===== config.mk =====
export PLATFORM = asap7
export DESIGN_NAME = mem_access_unit
export DESIGN_NICKNAME = d
export VERILOG_FILES = /design/src/rtl/mem_access_pkg.sv /design/src/rtl/byte_lane_merge.sv /design/src/rtl/mem_access_unit.sv
export SDC_FILE = /design/constraint.sdc
export NUM_CORES = 1
export LEC_CHECK = 0
export ABC_AREA = 1
export BUFFER_PORTS_ARGS = -buffer_cell BUFx2_ASAP7_75t_R
export CORE_ASPECT_RATIO = 1.75
export CORE_UTILIZATION = 60
export CORNER = BC
export DETAILED_ROUTE_END_ITERATION = 6
export PLACE_DENSITY_LB_ADDON = 0.2
export SYNTH_ARGS = -nofsm -noshare
export SYNTH_HDL_FRONTEND = slang
export SYNTH_HIERARCHICAL = 1
export SYNTH_MINIMUM_KEEP_SIZE = 0
export SYNTH_SLANG_ARGS = --single-unit
export TNS_END_PERCENT = 50

===== constraint.sdc =====
# times in ps, capacitances in fF
create_clock -name clk -period 470 [get_ports clk]
set_clock_uncertainty 5 [all_clocks]
set_input_delay 47 -clock clk [delete_from_list [all_inputs] [get_ports clk]]
set_output_delay 47 -clock clk [all_outputs]
set_load 2 [all_outputs]

===== src/rtl/mem_access_pkg.sv =====
// rtl/mem_access_pkg.sv - shared types and constants for the data-memory access unit
package mem_access_pkg;

  typedef enum logic [1:0] {
    OP_LWP = 2'b00,
    OP_SWP = 2'b01,
    OP_LBP = 2'b10,
    OP_SBP = 2'b11
  } mem_op_t;

  typedef enum logic [1:0] {
    IDLE,
    ACCESS,
    SPLIT,
    RESP
  } mau_state_t;

  localparam int WORD_BYTES = 4;

  // op[1] selects byte width, op[0] selects store
  function automatic logic op_is_byte(input logic [1:0] op);
    return op[1];
  endfunction

  function automatic logic op_is_store(input logic [1:0] op);
    return op[0];
  endfunction

endpackage


===== src/rtl/byte_lane_merge.sv =====
// rtl/byte_lane_merge.sv - replaces byte lane 'lane' of a word with byte_in
module byte_lane_merge
  import mem_access_pkg::*;
(
  input  logic [WORD_BYTES*8-1:0] word,
  input  logic [7:0]              byte_in,
  input  logic [1:0]              lane,
  output logic [WORD_BYTES*8-1:0] merged
);

  always_comb begin
    merged = word;
    merged[8*lane +: 8] = byte_in;
  end

endmodule


===== src/rtl/mem_access_unit.sv =====
// rtl/mem_access_unit.sv - core-side data-memory initiator with unaligned word splitting
module mem_access_unit
  import mem_access_pkg::*;
#(
  parameter int DATA_WIDTH    = 32,
  parameter int ADDRESS_WIDTH = 32,
  parameter int MEM_LIMIT     = 1024
) (
  input  logic                     clk,
  input  logic                     rst,
  input  logic                     req_valid,
  output logic                     req_ready,
  input  logic [1:0]               req_op,
  input  logic [ADDRESS_WIDTH-1:0] req_addr,
  input  logic [DATA_WIDTH-1:0]    req_wdata,
  output logic                     resp_valid,
  input  logic                     resp_ready,
  output logic [DATA_WIDTH-1:0]    resp_rdata,
  output logic                     resp_err,
  output logic [ADDRESS_WIDTH-1:0] mem_address,
  output logic [DATA_WIDTH-1:0]    mem_write_data,
  output logic                     mem_we,
  output logic                     mem_be,
  input  logic [DATA_WIDTH-1:0]    mem_read_data
);

  localparam logic [ADDRESS_WIDTH:0] LIMIT     = (ADDRESS_WIDTH+1)'(MEM_LIMIT);
  localparam logic [ADDRESS_WIDTH:0] WORD_TAIL = (ADDRESS_WIDTH+1)'(WORD_BYTES - 1);
  localparam logic [DATA_WIDTH-9:0]  PAD       = '0;

  mau_state_t               state;
  mem_op_t                  op_q;
  mem_op_t                  req_op_e;
  logic [ADDRESS_WIDTH-1:0] addr_q;
  logic [DATA_WIDTH-1:0]    wdata_q;
  logic [1:0]               k_q;
  logic [1:0]               k_next;
  logic [ADDRESS_WIDTH:0]   last_byte;
  logic                     req_oob;
  logic                     req_direct;
  logic [DATA_WIDTH-1:0]    merged;

  // One extra address bit keeps addr+3 from wrapping back into range
  always_comb begin
    req_op_e   = mem_op_t'(req_op);
    last_byte  = {1'b0, req_addr} + (op_is_byte(req_op) ? {(ADDRESS_WIDTH+1){1'b0}} : WORD_TAIL);
    req_oob    = (last_byte >= LIMIT);
    req_direct = op_is_byte(req_op) || (req_addr[1:0] == 2'b00);
    k_next     = k_q + 2'd1;
  end

  byte_lane_merge u_merge (
    .word    (resp_rdata),
    .byte_in (mem_read_data[7:0]),
    .lane    (k_q),
    .merged  (merged)
  );

  always_ff @(posedge clk or negedge rst) begin
    if (!rst) begin
      state          <= IDLE;
      op_q           <= OP_LWP;
      addr_q         <= '0;
      wdata_q        <= '0;
      k_q            <= 2'd0;
      req_ready      <= 1'b1;
      resp_valid     <= 1'b0;
      resp_rdata     <= '0;
      resp_err       <= 1'b0;
      mem_address    <= '0;
      mem_write_data <= '0;
      mem_we         <= 1'b0;
      mem_be         <= 1'b0;
    end else begin
      case (state)
        IDLE: begin
          if (req_valid) begin
            op_q       <= req_op_e;
            addr_q     <= req_addr;
            wdata_q    <= req_wdata;
            k_q        <= 2'd0;
            req_ready  <= 1'b0;
            resp_rdata <= '0;
            if (req_oob) begin
              state      <= RESP;
              resp_valid <= 1'b1;
              resp_err   <= 1'b1;
            end else if (req_direct) begin
              state       <= ACCESS;
              mem_address <= req_addr;
              mem_be      <= op_is_byte(req_op);
              mem_we      <= op_is_store(req_op);
              case (req_op_e)
                OP_SWP:  mem_write_data <= req_wdata;
                OP_SBP:  mem_write_data <= {PAD, req_wdata[7:0]};
                default: mem_write_data <= '0;
              endcase
            end else begin
              state          <= SPLIT;
              mem_address    <= req_addr;
              mem_be         <= 1'b1;
              mem_we         <= (req_op_e == OP_SWP);
              mem_write_data <= {PAD, req_wdata[7:0]};
            end
          end
        end
        ACCESS: begin
          if (!op_is_store(op_q)) resp_rdata <= mem_read_data;
          state          <= RESP;
          resp_valid     <= 1'b1;
          mem_address    <= '0;
          mem_write_data <= '0;
          mem_we         <= 1'b0;
          mem_be         <= 1'b0;
        end
        SPLIT: begin
          if (op_q == OP_LWP) resp_rdata <= merged;
          if (k_q == 2'd3) begin
            state          <= RESP;
            resp_valid     <= 1'b1;
            mem_address    <= '0;
            mem_write_data <= '0;
            mem_we         <= 1'b0;
            mem_be         <= 1'b0;
          end else begin
            k_q            <= k_next;
            mem_address    <= addr_q + ADDRESS_WIDTH'(k_next);
            mem_write_data <= {PAD, wdata_q[8*k_next +: 8]};
          end
        end
        RESP: begin
          if (resp_ready) begin
            state      <= IDLE;
            req_ready  <= 1'b1;
            resp_valid <= 1'b0;
            resp_rdata <= '0;
            resp_err   <= 1'b0;
          end
        end
        default: state <= IDLE;
      endcase
    end
  end

endmodule


==> results.tsv, run 1 <==
stage	metric	value	unit
placed_design	dpl.hpwl	2.872	mm
global_route	grt_pass1_wl	6.092	mm
sta	final.min_clock_period	349.7	ps
yosys	ys_warn_count	33	
drt	viasPerCell	6.803	
worst_setup_path	critPathKind	flip-flop to flip-flop	
final_layout	syn_to_final_growth	19.24	%
final_layout	final_cells	1872	
floorplanning	dieArea	363.3	µm²
global_route	grt-busiest-layer	M3	
sta	slew_headroom	0.2187	
yosys	syn_area_per_cell	0.1323	µm²
placed_design	place_ws	88.23	ps
final_layout	drive_above_1_share	0.2324	
power_and_ir_drop	power_density	17890	mW/mm²
global_route	grtUsagem3	0.3063	
worst_hold_path	hold_class	primary input to flip-flop	
worst_setup_path	cp-end-kind	flip-flop	
power_and_ir_drop	ir_drop	0.005984	V
outcome	outcome	completed	
drt	first_pass_iters	4	
worst_setup_path	critPathLaunch	state[0]$_DFFE_PN0P_	
worst_setup_path	startpoint_type	flip-flop	
yosys	ys_seq_area_frac	0.3742	
placed_design	placed_cells	1780	
clocking	numCtsBuffers	17	
drt	wl_per_cell	2.060	µm
worst_setup_path	crit_required	508	ps
worst_setup_path	path_delay_family	simple AND/OR/NAND/NOR gates	
clocking	cts_sinks	171	
yosys	ys_seq_elements	171	
sta	finalSetupViolCount	0	
sta	slew_violations	0	
final_layout	nets	1797	
floorplanning	row_count	82	
worst_setup_path	cp.arrival	387	ps
sta	worst_pin_slew	250.0	ps
worst_setup_path	crit_chain	INVx1 > NOR2x1 > BUFx3 > NOR2x1 > INVx1 > AOI21x1 > NOR2x2 > OAI21x1	
worst_setup_path	cp_max_fo	34	
global_route	first_global_vias	12100	
floorplanning	io-pin-count	203	
worst_setup_path	cp_slowest_cell	DFFASRHQNx1	
sta	final-hold-violation-count	0	
global_route	grt_use_m2	0.2575	
drt	ant_nets	0	
floorplanning	die_w	14.84	µm
clocking	cts_max_level	4	
final_layout	antennaDiodeCount	0	
placed_design	gp_congestion	0.5729	
clocking	clk_pin_slew	11	ps
floorplanning	die_y	24.48	µm
clocking	cts_tree	built	
worst_setup_path	reg2reg_from	state[0]$_DFFE_PN0P_	
worst_setup_path	slowest_delay	62	ps
sta	holdWs	4.043	ps
sta	fin_ws	120.3	ps
drt	wirelength	3.857	mm
clocking	clk_latency	63	ps
clocking	cts_root_buf	BUFx8	
floorplanning	start_util	0.6114	
sta	timing.fmax	2.860	GHz
drt	drc	0	
placed_design	numPortBuffers	202	
yosys	syn_area	173.2	µm²
sta	min_period_over_period	0.7440	
global_route	grtUsagem4	0.02824	
floorplanning	core-area	283.3	µm²
worst_setup_path	worst-path-buf-inv	3	
drt	drt_iter0_drc	223	
global_route	grt_max_degree	135	
sta	finalSetupTns	0	ps
yosys	ys_types	38	
clocking	post-cts-setup-buffers	0	
sta	rsz0062_at_grt	false	
global_route	grt_use_total	0.1303	
worst_hold_path	hold_start	req_addr[21]	
power_and_ir_drop	total_power	0.003696	W
drt	route.vias.total	12740	
power_and_ir_drop	p_leak	99.43	nW
yosys	syn_inst	1309	
global_route	overflow	0	
clocking	clockBufferDepth	2	
flow_run	drv_cap	0	
placed cells by master (no fill, tap or decap), types with 6 or more instances in the layout:
| master | Yosys | final |
|---|---|---|
| OAI21x1 | 133 | 133 |
| AND3x1 | 19 | 17 |
| BUFx2 | 56 | 262 |
| XNOR2x2 | 10 | 10 |
| DFFASRHQNx1 | 171 | 171 |
| NAND2x2 | 25 | 25 |
| NOR3x1 | 7 | 7 |
| NOR2x1 | 185 | 185 |
| NAND2x1 | 127 | 127 |
| OAI22x1 | 8 | 8 |
| AND4x1 | 34 | 34 |
| AOI21x1 | 22 | 22 |
| OA211x2 | 9 | 9 |
| BUFx6f | 5 | 6 |
| AO21x1 | 117 | 117 |
| AND2x2 | 16 | 16 |
| TIEHIx1 | 1 | 171 |
| AO32x1 | 9 | 9 |
| BUFx16f | 0 | 16 |
| NAND3x1 | 75 | 75 |
| BUFx3 | 12 | 9 |
| AO22x1 | 33 | 33 |
| INVx1 | 198 | 195 |
per-layer routing:
layer  wire length [µm]  share of wire  up-vias
M7                    0              0        -
M6                    0              0        0
M5                  131          0.034        0
M4                  334          0.087      124
M3                 2193           0.57      773
M2                 1198           0.31     6991
M1                    -              -     4847
state kept, by name, indices dropped and copies added (netlist names), 2 cells and up:
signal	count
op_q	2
state	2
addr_q	32
mem_write_data	32
k_q	2
mem_address	32
resp_rdata	32
wdata_q	32
cells by family (layout without fill, tap and decap cells):
family	count (synthesis)	in the layout	synth area share
xor+xnor	16	16	0.01490
buf+inv	281	510	0.09368
other cells	1	171	0.0002525
simple gates	500	500	0.3027
compound gates	339	339	0.2135
flops	171	171	0.3742
fa+ha+maj	1	1	0.0007575
what timing repair did:
item                       CTS  global route
hold endpoints to repair    59             1
hold buffers                59             1
setup endpoints to repair    0             0
gates resized for setup      0             0
layout make-up:
class                   count  area [µm²]
clock buffers              22       6.255
clock inverters            10       1.137
fillers                  1506       76.79
inverters                 202       9.127
multi-input cells         856       92.26
flip-flops and latches    171       64.82
well taps                 164       4.782
tie cells                 171       7.480
repair buffers            276       20.69
metrics by stage:
stage	area [µm²]	util
after floorplan	180.7	-
final	206.6	0.7290
after detailed placement	194.8	0.6875
after CTS	206.5	0.7287
after global placement	194.8	0.6875
after global routing	206.6	0.7290
final timing paths:
kind	slack (ps)	to	cells after the start
min	4	addr_q[21]$_DFFE_PN0P_	2
max in group asynchronous	329	wdata_q[19]$_DFFE_PN0P_	3
min reg2reg	34	mem_address[22]$_DFFE_PN0P_	1
max reg2reg	120	mem_address[12]$_DFFE_PN0P_	8
min in group asynchronous	9	resp_rdata[16]$_DFFE_PN0P_	2
max	120	mem_address[12]$_DFFE_PN0P_	8
where the power goes:
group | switching (W) | internal (W) | leakage (nW)
logic | 0.00127 | 0.000772 | 73.5
registers | 0.000180 | 0.000829 | 18.9
clock network | 0.000250 | 0.000393 | 6.97
worst register-to-register path, delay by kind of cell (launching register included):
family / cells / stage delay [ps]
flip-flops: 1 / 62
AND/OR/NAND/NOR: 3 / 112
AO/OA/AOI/OAI: 2 / 77
buffers and inverters: 3 / 78
cells in the mapped netlist (all sizes together):
library cell	instances	area, µm²
NOR2	190	16.91
AO31	1	0.2333
TIEHI	1	0.04374
OR2	2	0.1750
OAI21	133	15.51
DFFASRHQN	171	64.82
AND4	34	3.470
XNOR2	10	1.604
OR3	1	0.08748
AO32	9	1.050
XOR2	6	0.9769
NAND3	75	12.03
NOR3	9	1.706
AND2	16	1.400
OAI22	8	1.166
OA211	9	1.050
AO22	33	4.330
AOI21	22	2.566
MAJ	1	0.1312
NAND2	152	14.75
OA21	4	0.4082
INV	202	9.083
AND3	19	1.662
BUF	79	7.144
AO221	3	0.4374
AND5	2	0.2333
AO21	117	10.24
Note: power is estimated with default switching activity, not from simulation.
==> inputs of run 2 (changes only) <==
CORE_UTILIZATION = 53   (was 60)
clock period = 300 ps   (was 470 ps; I/O delays follow)
==> run 2 against run 1 <==
Effect of this change: register-to-register slack lost 110 ps; utilization decreased by 4.8 points; routed wire length is 6.6% higher; non-clock buffer count increased by 162; sequential cell count stayed put; power is 61% higher; worst hold slack worse by 1.5 ps; cell count rose by 9.3%; via count is 4.8% higher; fmax is 21% higher; clock power increased by 52%; critical endpoint is now mem_address[28]$_DFFE_PN0P_; combinational power grew 66%.
==> results.tsv, run 2 (same netlist as run 1, synthesis figures left out) <==
stage	metric	value	unit
worst_hold_path	min_path_cells	4	
worst_setup_path	startpoint_type	flip-flop	
clocking	postCtsResizedCells	0	
outcome	outcome	completed	
final_layout	antennaDiodeCount	0	
final_layout	fill_cells	1734	
drt	drt_iter0_drc	205	
flow_run	drv_cap	0	
global_route	first_global_vias	12800	
final_layout	layout_commonest_cell	BUFx2	
clocking	clk_latency	63	ps
global_route	grt_max_degree	55	
worst_setup_path	reg2reg_from	k_q[0]$_DFFE_PN0P_	
final_layout	final_area	220.1	µm²
drt	m2_length	1.298	mm
clocking	cts_tree	built	
sta	slew_violations	0	
sta	finalSetupTns	0	ps
sta	final.min_clock_period	289.0	ps
final_layout	nets	1959	
clocking	clockBufferDepth	2	
worst_hold_path	hold_start	req_wdata[29]	
floorplanning	dieArea	406.0	µm²
floorplanning	io-pin-count	203	
sta	final-hold-violation-count	0	
clocking	numCtsBuffers	17	
floorplanning	core-area	323.3	µm²
clocking	clk_pin_slew	11	ps
worst_setup_path	rr_worst_depth	11	
clocking	cts_root_buf	BUFx8	
worst_setup_path	crit_required	340	ps
floorplanning	die_y	25.92	µm
worst_setup_path	cp.arrival	329	ps
drt	wirelength	4.113	mm
sta	rsz0062_at_grt	false	
drt	ant_nets	0	
drt	wl_m3	2.300	mm
drt	route.vias.total	13350	
global_route	grt_use_total	0.1248	
worst_setup_path	r2r_end	mem_address[28]$_DFFE_PN0P_	
drt	wl_m4	370	µm
worst_setup_path	path_common_cell	NAND2x1	
placed_design	numPortBuffers	202	
worst_setup_path	slowest_delay	50	ps
worst_setup_path	cp-end-kind	flip-flop	
final_layout	final_cell_mix	387 x BUFx2, 195 x INVx1, 185 x NOR2x1	
drt	wl_per_cell	2.010	µm
floorplanning	row_count	88	
global_route	grt_pass1_wl	6.485	mm
sta	finalSetupViolCount	0	
final_layout	syn_to_final_growth	27.07	%
floorplanning	die_w	15.67	µm
drt	drc	0	
power_and_ir_drop	p_leak	108.9	nW
sta	worst_pin_slew	199.1	ps
floorplanning	start_util	0.5358	
drt	first_pass_iters	4	
sta	min_period_over_period	0.9633	
placed_design	post_dp_cell_area	199.5	µm²
worst_setup_path	crit_chain	INVx2 > NOR2x1 > MAJx2 > AND2x2 > NAND2x1 > INVx1 > AND3x1 > NAND3x1 > OAI21x1 > AO21x1 > NAND2x1	
final_layout	drive_above_1_share	0.2989	
sta	timing.fmax	3.460	GHz
placed_design	dpl.hpwl	3.060	mm
power_and_ir_drop	power_density	27050	mW/mm²
sta	slew_headroom	0.3778	
power_and_ir_drop	ir_drop	0.008808	V
final_layout	ff_latch_area	64.82	µm²
worst_setup_path	cp_slowest_cell	DFFASRHQNx1	
global_route	overflow	0	
clocking	cts_sinks	171	
worst_setup_path	critPathKind	flip-flop to flip-flop	
worst_hold_path	hold_class	primary input to flip-flop	
worst_setup_path	rrSetupSlack	11	ps
final_layout	multi_input_area	92.26	µm²
worst_hold_path	worst_hold_path.endpoint	wdata_q[29]$_DFFE_PN0P_	
clocking	cts_max_level	4	
placed_design	gp_congestion	0.5646	
drt	viasPerCell	6.525	
worst_setup_path	cp_max_fo	7	
run 2: cell count changes in the layout (fill, tap and decap cells not counted), sizes merged:
cell | before | now
BUF | 298 | 459
INV | 211 | 212
run 2: critical path, delay by kind of cell (launching register included):
family	cells	cell delay, ps
adders and majority gates	1	30
and+or+nand+nor	6	110
DFF	1	50
AOI/OAI and AO/OA	2	29
buffers and inverters	2	42
run 2: cell type report:
class,instances,share of cell area
multi-input cells,856,0.4192
clock inverters,11,0.005498
well taps,176,0.02332
inverters,202,0.04147
clock buffers,21,0.02689
repair buffers,438,0.1552
flip-flops and latches,171,0.2945
tie cells,171,0.03398
run 2: how the worst max path moves through the flow:
stage | from | to | cells after the start
floorplan | k_q[1]$_DFFE_PN0P_ | mem_address[26]$_DFFE_PN0P_ | 12
global placement | req_addr[8] | mem_address[10]$_DFFE_PN0P_ | 16
detailed placement | req_addr[8] | mem_address[13]$_DFFE_PN0P_ | 16
CTS | k_q[0]$_DFFE_PN0P_ | mem_address[28]$_DFFE_PN0P_ | 11
global route | k_q[0]$_DFFE_PN0P_ | mem_address[28]$_DFFE_PN0P_ | 11
finish | k_q[0]$_DFFE_PN0P_ | mem_address[28]$_DFFE_PN0P_ | 11
run 2: per-layer routing:
metal	track usage	vias up	part of all wire
M7	0	-	0
M6	0	0	0
M5	0.03655	3	0.035
M4	0.02624	136	0.090
M3	0.2909	789	0.56
M2	0.2470	7252	0.32
M1	-	5171	-
run 2: timing repair:
action | in CTS | in global routing
endpoints found under the hold margin | 178 | 14
setup buffers | 0 | 1
setup endpoints to repair | 0 | 3
hold buffers | 170 | 14
run 2: stage by stage:
step                      setup WS [ps]    util  total power (W)  hold slack [ps]  cells
after CTS                         8.518  0.6774         0.005955          0.03420   2031
after global routing              3.907  0.6808         0.006158           0.2478   2046
final                             11.00  0.6808         0.005955            2.527   2046
after global placement            2.875  0.6170         0.004895            33.12   1829
after floorplan                   4.815       -         0.004351          -0.7917   1479
after detailed placement         -2.520  0.6170         0.004923            33.22   1829
run 2: power breakdown:
group / leakage [nW] / switching [W] / internal [W]
sequential: 18.9 / 0.000284 / 0.00130
clock: 6.68 / 0.000391 / 0.000588
combinational: 83.3 / 0.00204 / 0.00135
==> inputs of run 3 (changes only) <==
--- a/config.mk
+++ b/config.mk
@@ -8,2 +8,3 @@
 export ABC_AREA = 1
+export ABC_CLOCK_PERIOD_IN_PS = 300
 export BUFFER_PORTS_ARGS = -buffer_cell BUFx2_ASAP7_75t_R
@@ -14,2 +15,3 @@
 export PLACE_DENSITY_LB_ADDON = 0.2
+export SLEW_MARGIN = 20
 export SYNTH_ARGS = -nofsm -noshare
==> constraint.sdc (replaced) <==
# times in ps, capacitances in fF
create_clock -name clk -period 300 [get_ports clk]
set_clock_uncertainty 5 [all_clocks]
set_input_delay 0 -clock clk [delete_from_list [all_inputs] [get_ports clk]]
set_output_delay 0 -clock clk [all_outputs]
set_load 2 [all_outputs]
==> run 3 against run 2 <==
Effect of this change: clock power barely moved; die area did not move; clock-buffer cell count did not move; global-route usage rose by 0.69 points; design area rose by 8.1%; via count rose by 10%; register-to-register slack got worse by 8 ps; worst hold slack got worse by 1.2 ps; fmax fell by 2.7%; critical endpoint is now resp_rdata[9]$_DFFE_PN0P_; largest power group unchanged.
==> results.tsv, run 3 (same netlist as run 1, synthesis figures left out) <==
stage	metric	value	unit
final_layout	final_cells	2301	
final_layout	syn_to_final_growth	37.42	%
worst_setup_path	crit_chain	INVx2 > BUFx3 > INVx8 > OAI21x1 > NAND2x2 > AO22x1 > BUFx2 > AO21x1 > BUFx2	
sta	final-hold-violation-count	0	
floorplanning	start_util	0.5358	
worst_hold_path	hold_start	req_wdata[29]	
worst_setup_path	startpoint_type	flip-flop	
floorplanning	core-area	323.3	µm²
sta	fin_ws	2.834	ps
power_and_ir_drop	ir_drop	0.01027	V
clocking	numCtsBuffers	17	
drt	drt_iter0_drc	241	
flow_run	drv_cap	0	
clocking	cts_root_buf	BUFx8	
global_route	first_global_vias	13770	
clocking	postCtsResizedCells	0	
placed_design	place_ws	13.25	ps
drt	wl_m4	404	µm
worst_setup_path	crit_required	339	ps
placed_design	gp_congestion	0.5738	
power_and_ir_drop	power_frac_comb	0.592	
drt	drc	0	
worst_setup_path	reg2reg_from	k_q[0]$_DFFE_PN0P_	
worst_setup_path	cp.arrival	337	ps
sta	finalSetupViolCount	0	
clocking	cts_max_level	4	
worst_hold_path	hold_class	primary input to flip-flop	
power_and_ir_drop	swShare	0.4469	
worst_setup_path	critPathKind	flip-flop to flip-flop	
global_route	grt_pass1_wl	6.880	mm
floorplanning	io-pin-count	203	
clocking	clk_latency	65	ps
sta	slew_violations	0	
global_route	overflow	0	
global_route	grt_max_degree	52	
clocking	clockBufferDepth	2	
drt	m2_length	1.341	mm
clocking	clk_pin_slew	11	ps
power_and_ir_drop	pwr-share-clk	0.158	
drt	route.vias.total	14680	
global_route	grt_use_total	0.1317	
floorplanning	die_w	15.67	µm
worst_setup_path	cp_slowest_cell	DFFASRHQNx1	
final_layout	nets	2214	
floorplanning	die_y	25.92	µm
worst_setup_path	critPathLaunch	k_q[0]$_DFFE_PN0P_	
drt	ant_nets	0	
power_and_ir_drop	power_density	26730	mW/mm²
worst_setup_path	r2r_end	resp_rdata[9]$_DFFE_PN0P_	
power_and_ir_drop	internal-power	0.003520	W
clocking	cts_sinks	171	
sta	slew_headroom	0.3956	
final_layout	drive_above_1_share	0.3831	
worst_hold_path	worst_hold_path.endpoint	wdata_q[29]$_DFFE_PN0P_	
worst_setup_path	slowest_delay	53	ps
drt	wl_m3	2.532	mm
outcome	outcome	completed	
power_and_ir_drop	power_frac_seq	0.249	
worst_setup_path	rr_worst_depth	9	
drt	wl_per_cell	1.927	µm
power_and_ir_drop	p_leak	119.6	nW
sta	finalSetupTns	0	ps
sta	worst_pin_slew	193.4	ps
final_layout	final_cell_mix	656 x BUFx2, 195 x INVx1, 185 x NOR2x1	
floorplanning	row_count	88	
final_layout	layout_commonest_cell	BUFx2	
placed_design	post_dp_cell_area	197.4	µm²
placed_design	placed_cells	1814	
final_layout	antennaDiodeCount	0	
worst_setup_path	path_common_cell	BUFx2	
power_and_ir_drop	switchingPower	0.002844	W
sta	final.min_clock_period	297.2	ps
worst_setup_path	rrSetupSlack	3	ps
worst_setup_path	cp_max_fo	42	
sta	rsz0062_at_grt	false	
sta	min_period_over_period	0.9906	
clocking	cts_tree	built	
placed_design	numPortBuffers	202	
floorplanning	dieArea	406.0	µm²
final_layout	final_area	238.0	µm²
worst_setup_path	cp-end-kind	flip-flop	
sta	timing.fmax	3.365	GHz
drt	viasPerCell	6.380	
worst_hold_path	min_path_cells	6	
drt	wirelength	4.435	mm
drt	first_pass_iters	4	
placed_design	dpl.hpwl	3.044	mm
==> run 3: metal layers <==
metal | share of wire | global-route usage | vias up
M4 | 0.091 | 0.02721 | 145
M2 | 0.30 | 0.2618 | 7918
M1 | - | - | 5680
M5 | 0.035 | 0.04021 | 2
M6 | 0 | 0 | 0
M7 | 0 | 0 | -
M3 | 0.57 | 0.3052 | 935
==> run 3: layout make-up <==
type                    count  area (µm²)
well taps                 176       5.132
fillers                  1574       85.28
clock inverters            11       1.371
tie cells                 171       7.480
flip-flops and latches    171       64.82
repair buffers            693       51.83
clock buffers              21       6.022
inverters                 202       9.127
multi-input cells         856       92.26
==> run 3: per-stage QoR <==
| step | hold WS (ps) | total power [W] | utilization |
|---|---|---|---|
| 2_1_floorplan | -30.79 | 0.004351 | - |
| 3_3_place_gp | 11.85 | 0.004824 | 0.6106 |
| 3_5_place_dp | 11.89 | 0.004852 | 0.6106 |
| 4_1_cts | -33.28 | 0.006288 | 0.7171 |
| 5_1_grt | 0.4634 | 0.006569 | 0.7362 |
| 6_report | 1.330 | 0.006364 | 0.7362 |
==> run 3: power groups by stage <==
stage | Clock (W) | Sequential [W] | Combinational [W]
finish | 0.00101 | 0.00159 | 0.00377
global route | 0.00104 | 0.00160 | 0.00392
CTS | 0.00101 | 0.00158 | 0.00369
detailed placement | 0 | 0.00160 | 0.00325
global placement | 0 | 0.00159 | 0.00323
floorplan | 0 | 0.00155 | 0.00280
==> run 3: critical path, delay by kind of cell, from the launching register on <==
family | cells | cell delay [ps]
buf+inv | 5 | 117
simple gates | 1 | 13
compound gates | 3 | 48
flops | 1 | 53
==> run 3: worst max path at each step <==
stage / endpoint / slack, ps / cells past startpoint
after floorplan: mem_address[26]$_DFFE_PN0P_ / 5 / 12
after global placement: mem_address[18]$_DFFE_PN0P_ / 19 / 15
after detailed placement: mem_address[22]$_DFFE_PN0P_ / 13 / 15
after CTS: resp_rdata[25]$_DFFE_PN0P_ / 5 / 9
after global routing: resp_rdata[9]$_DFFE_PN0P_ / 2 / 9
final: resp_rdata[9]$_DFFE_PN0P_ / 3 / 9
==> run 3: timing repair <==
item / 4_1_cts / 5_1_grt
setup buffers: 0 / 1
endpoints found under the setup margin: 0 / 8
endpoints found under the hold margin: 209 / 69
hold buffers: 371 / 83
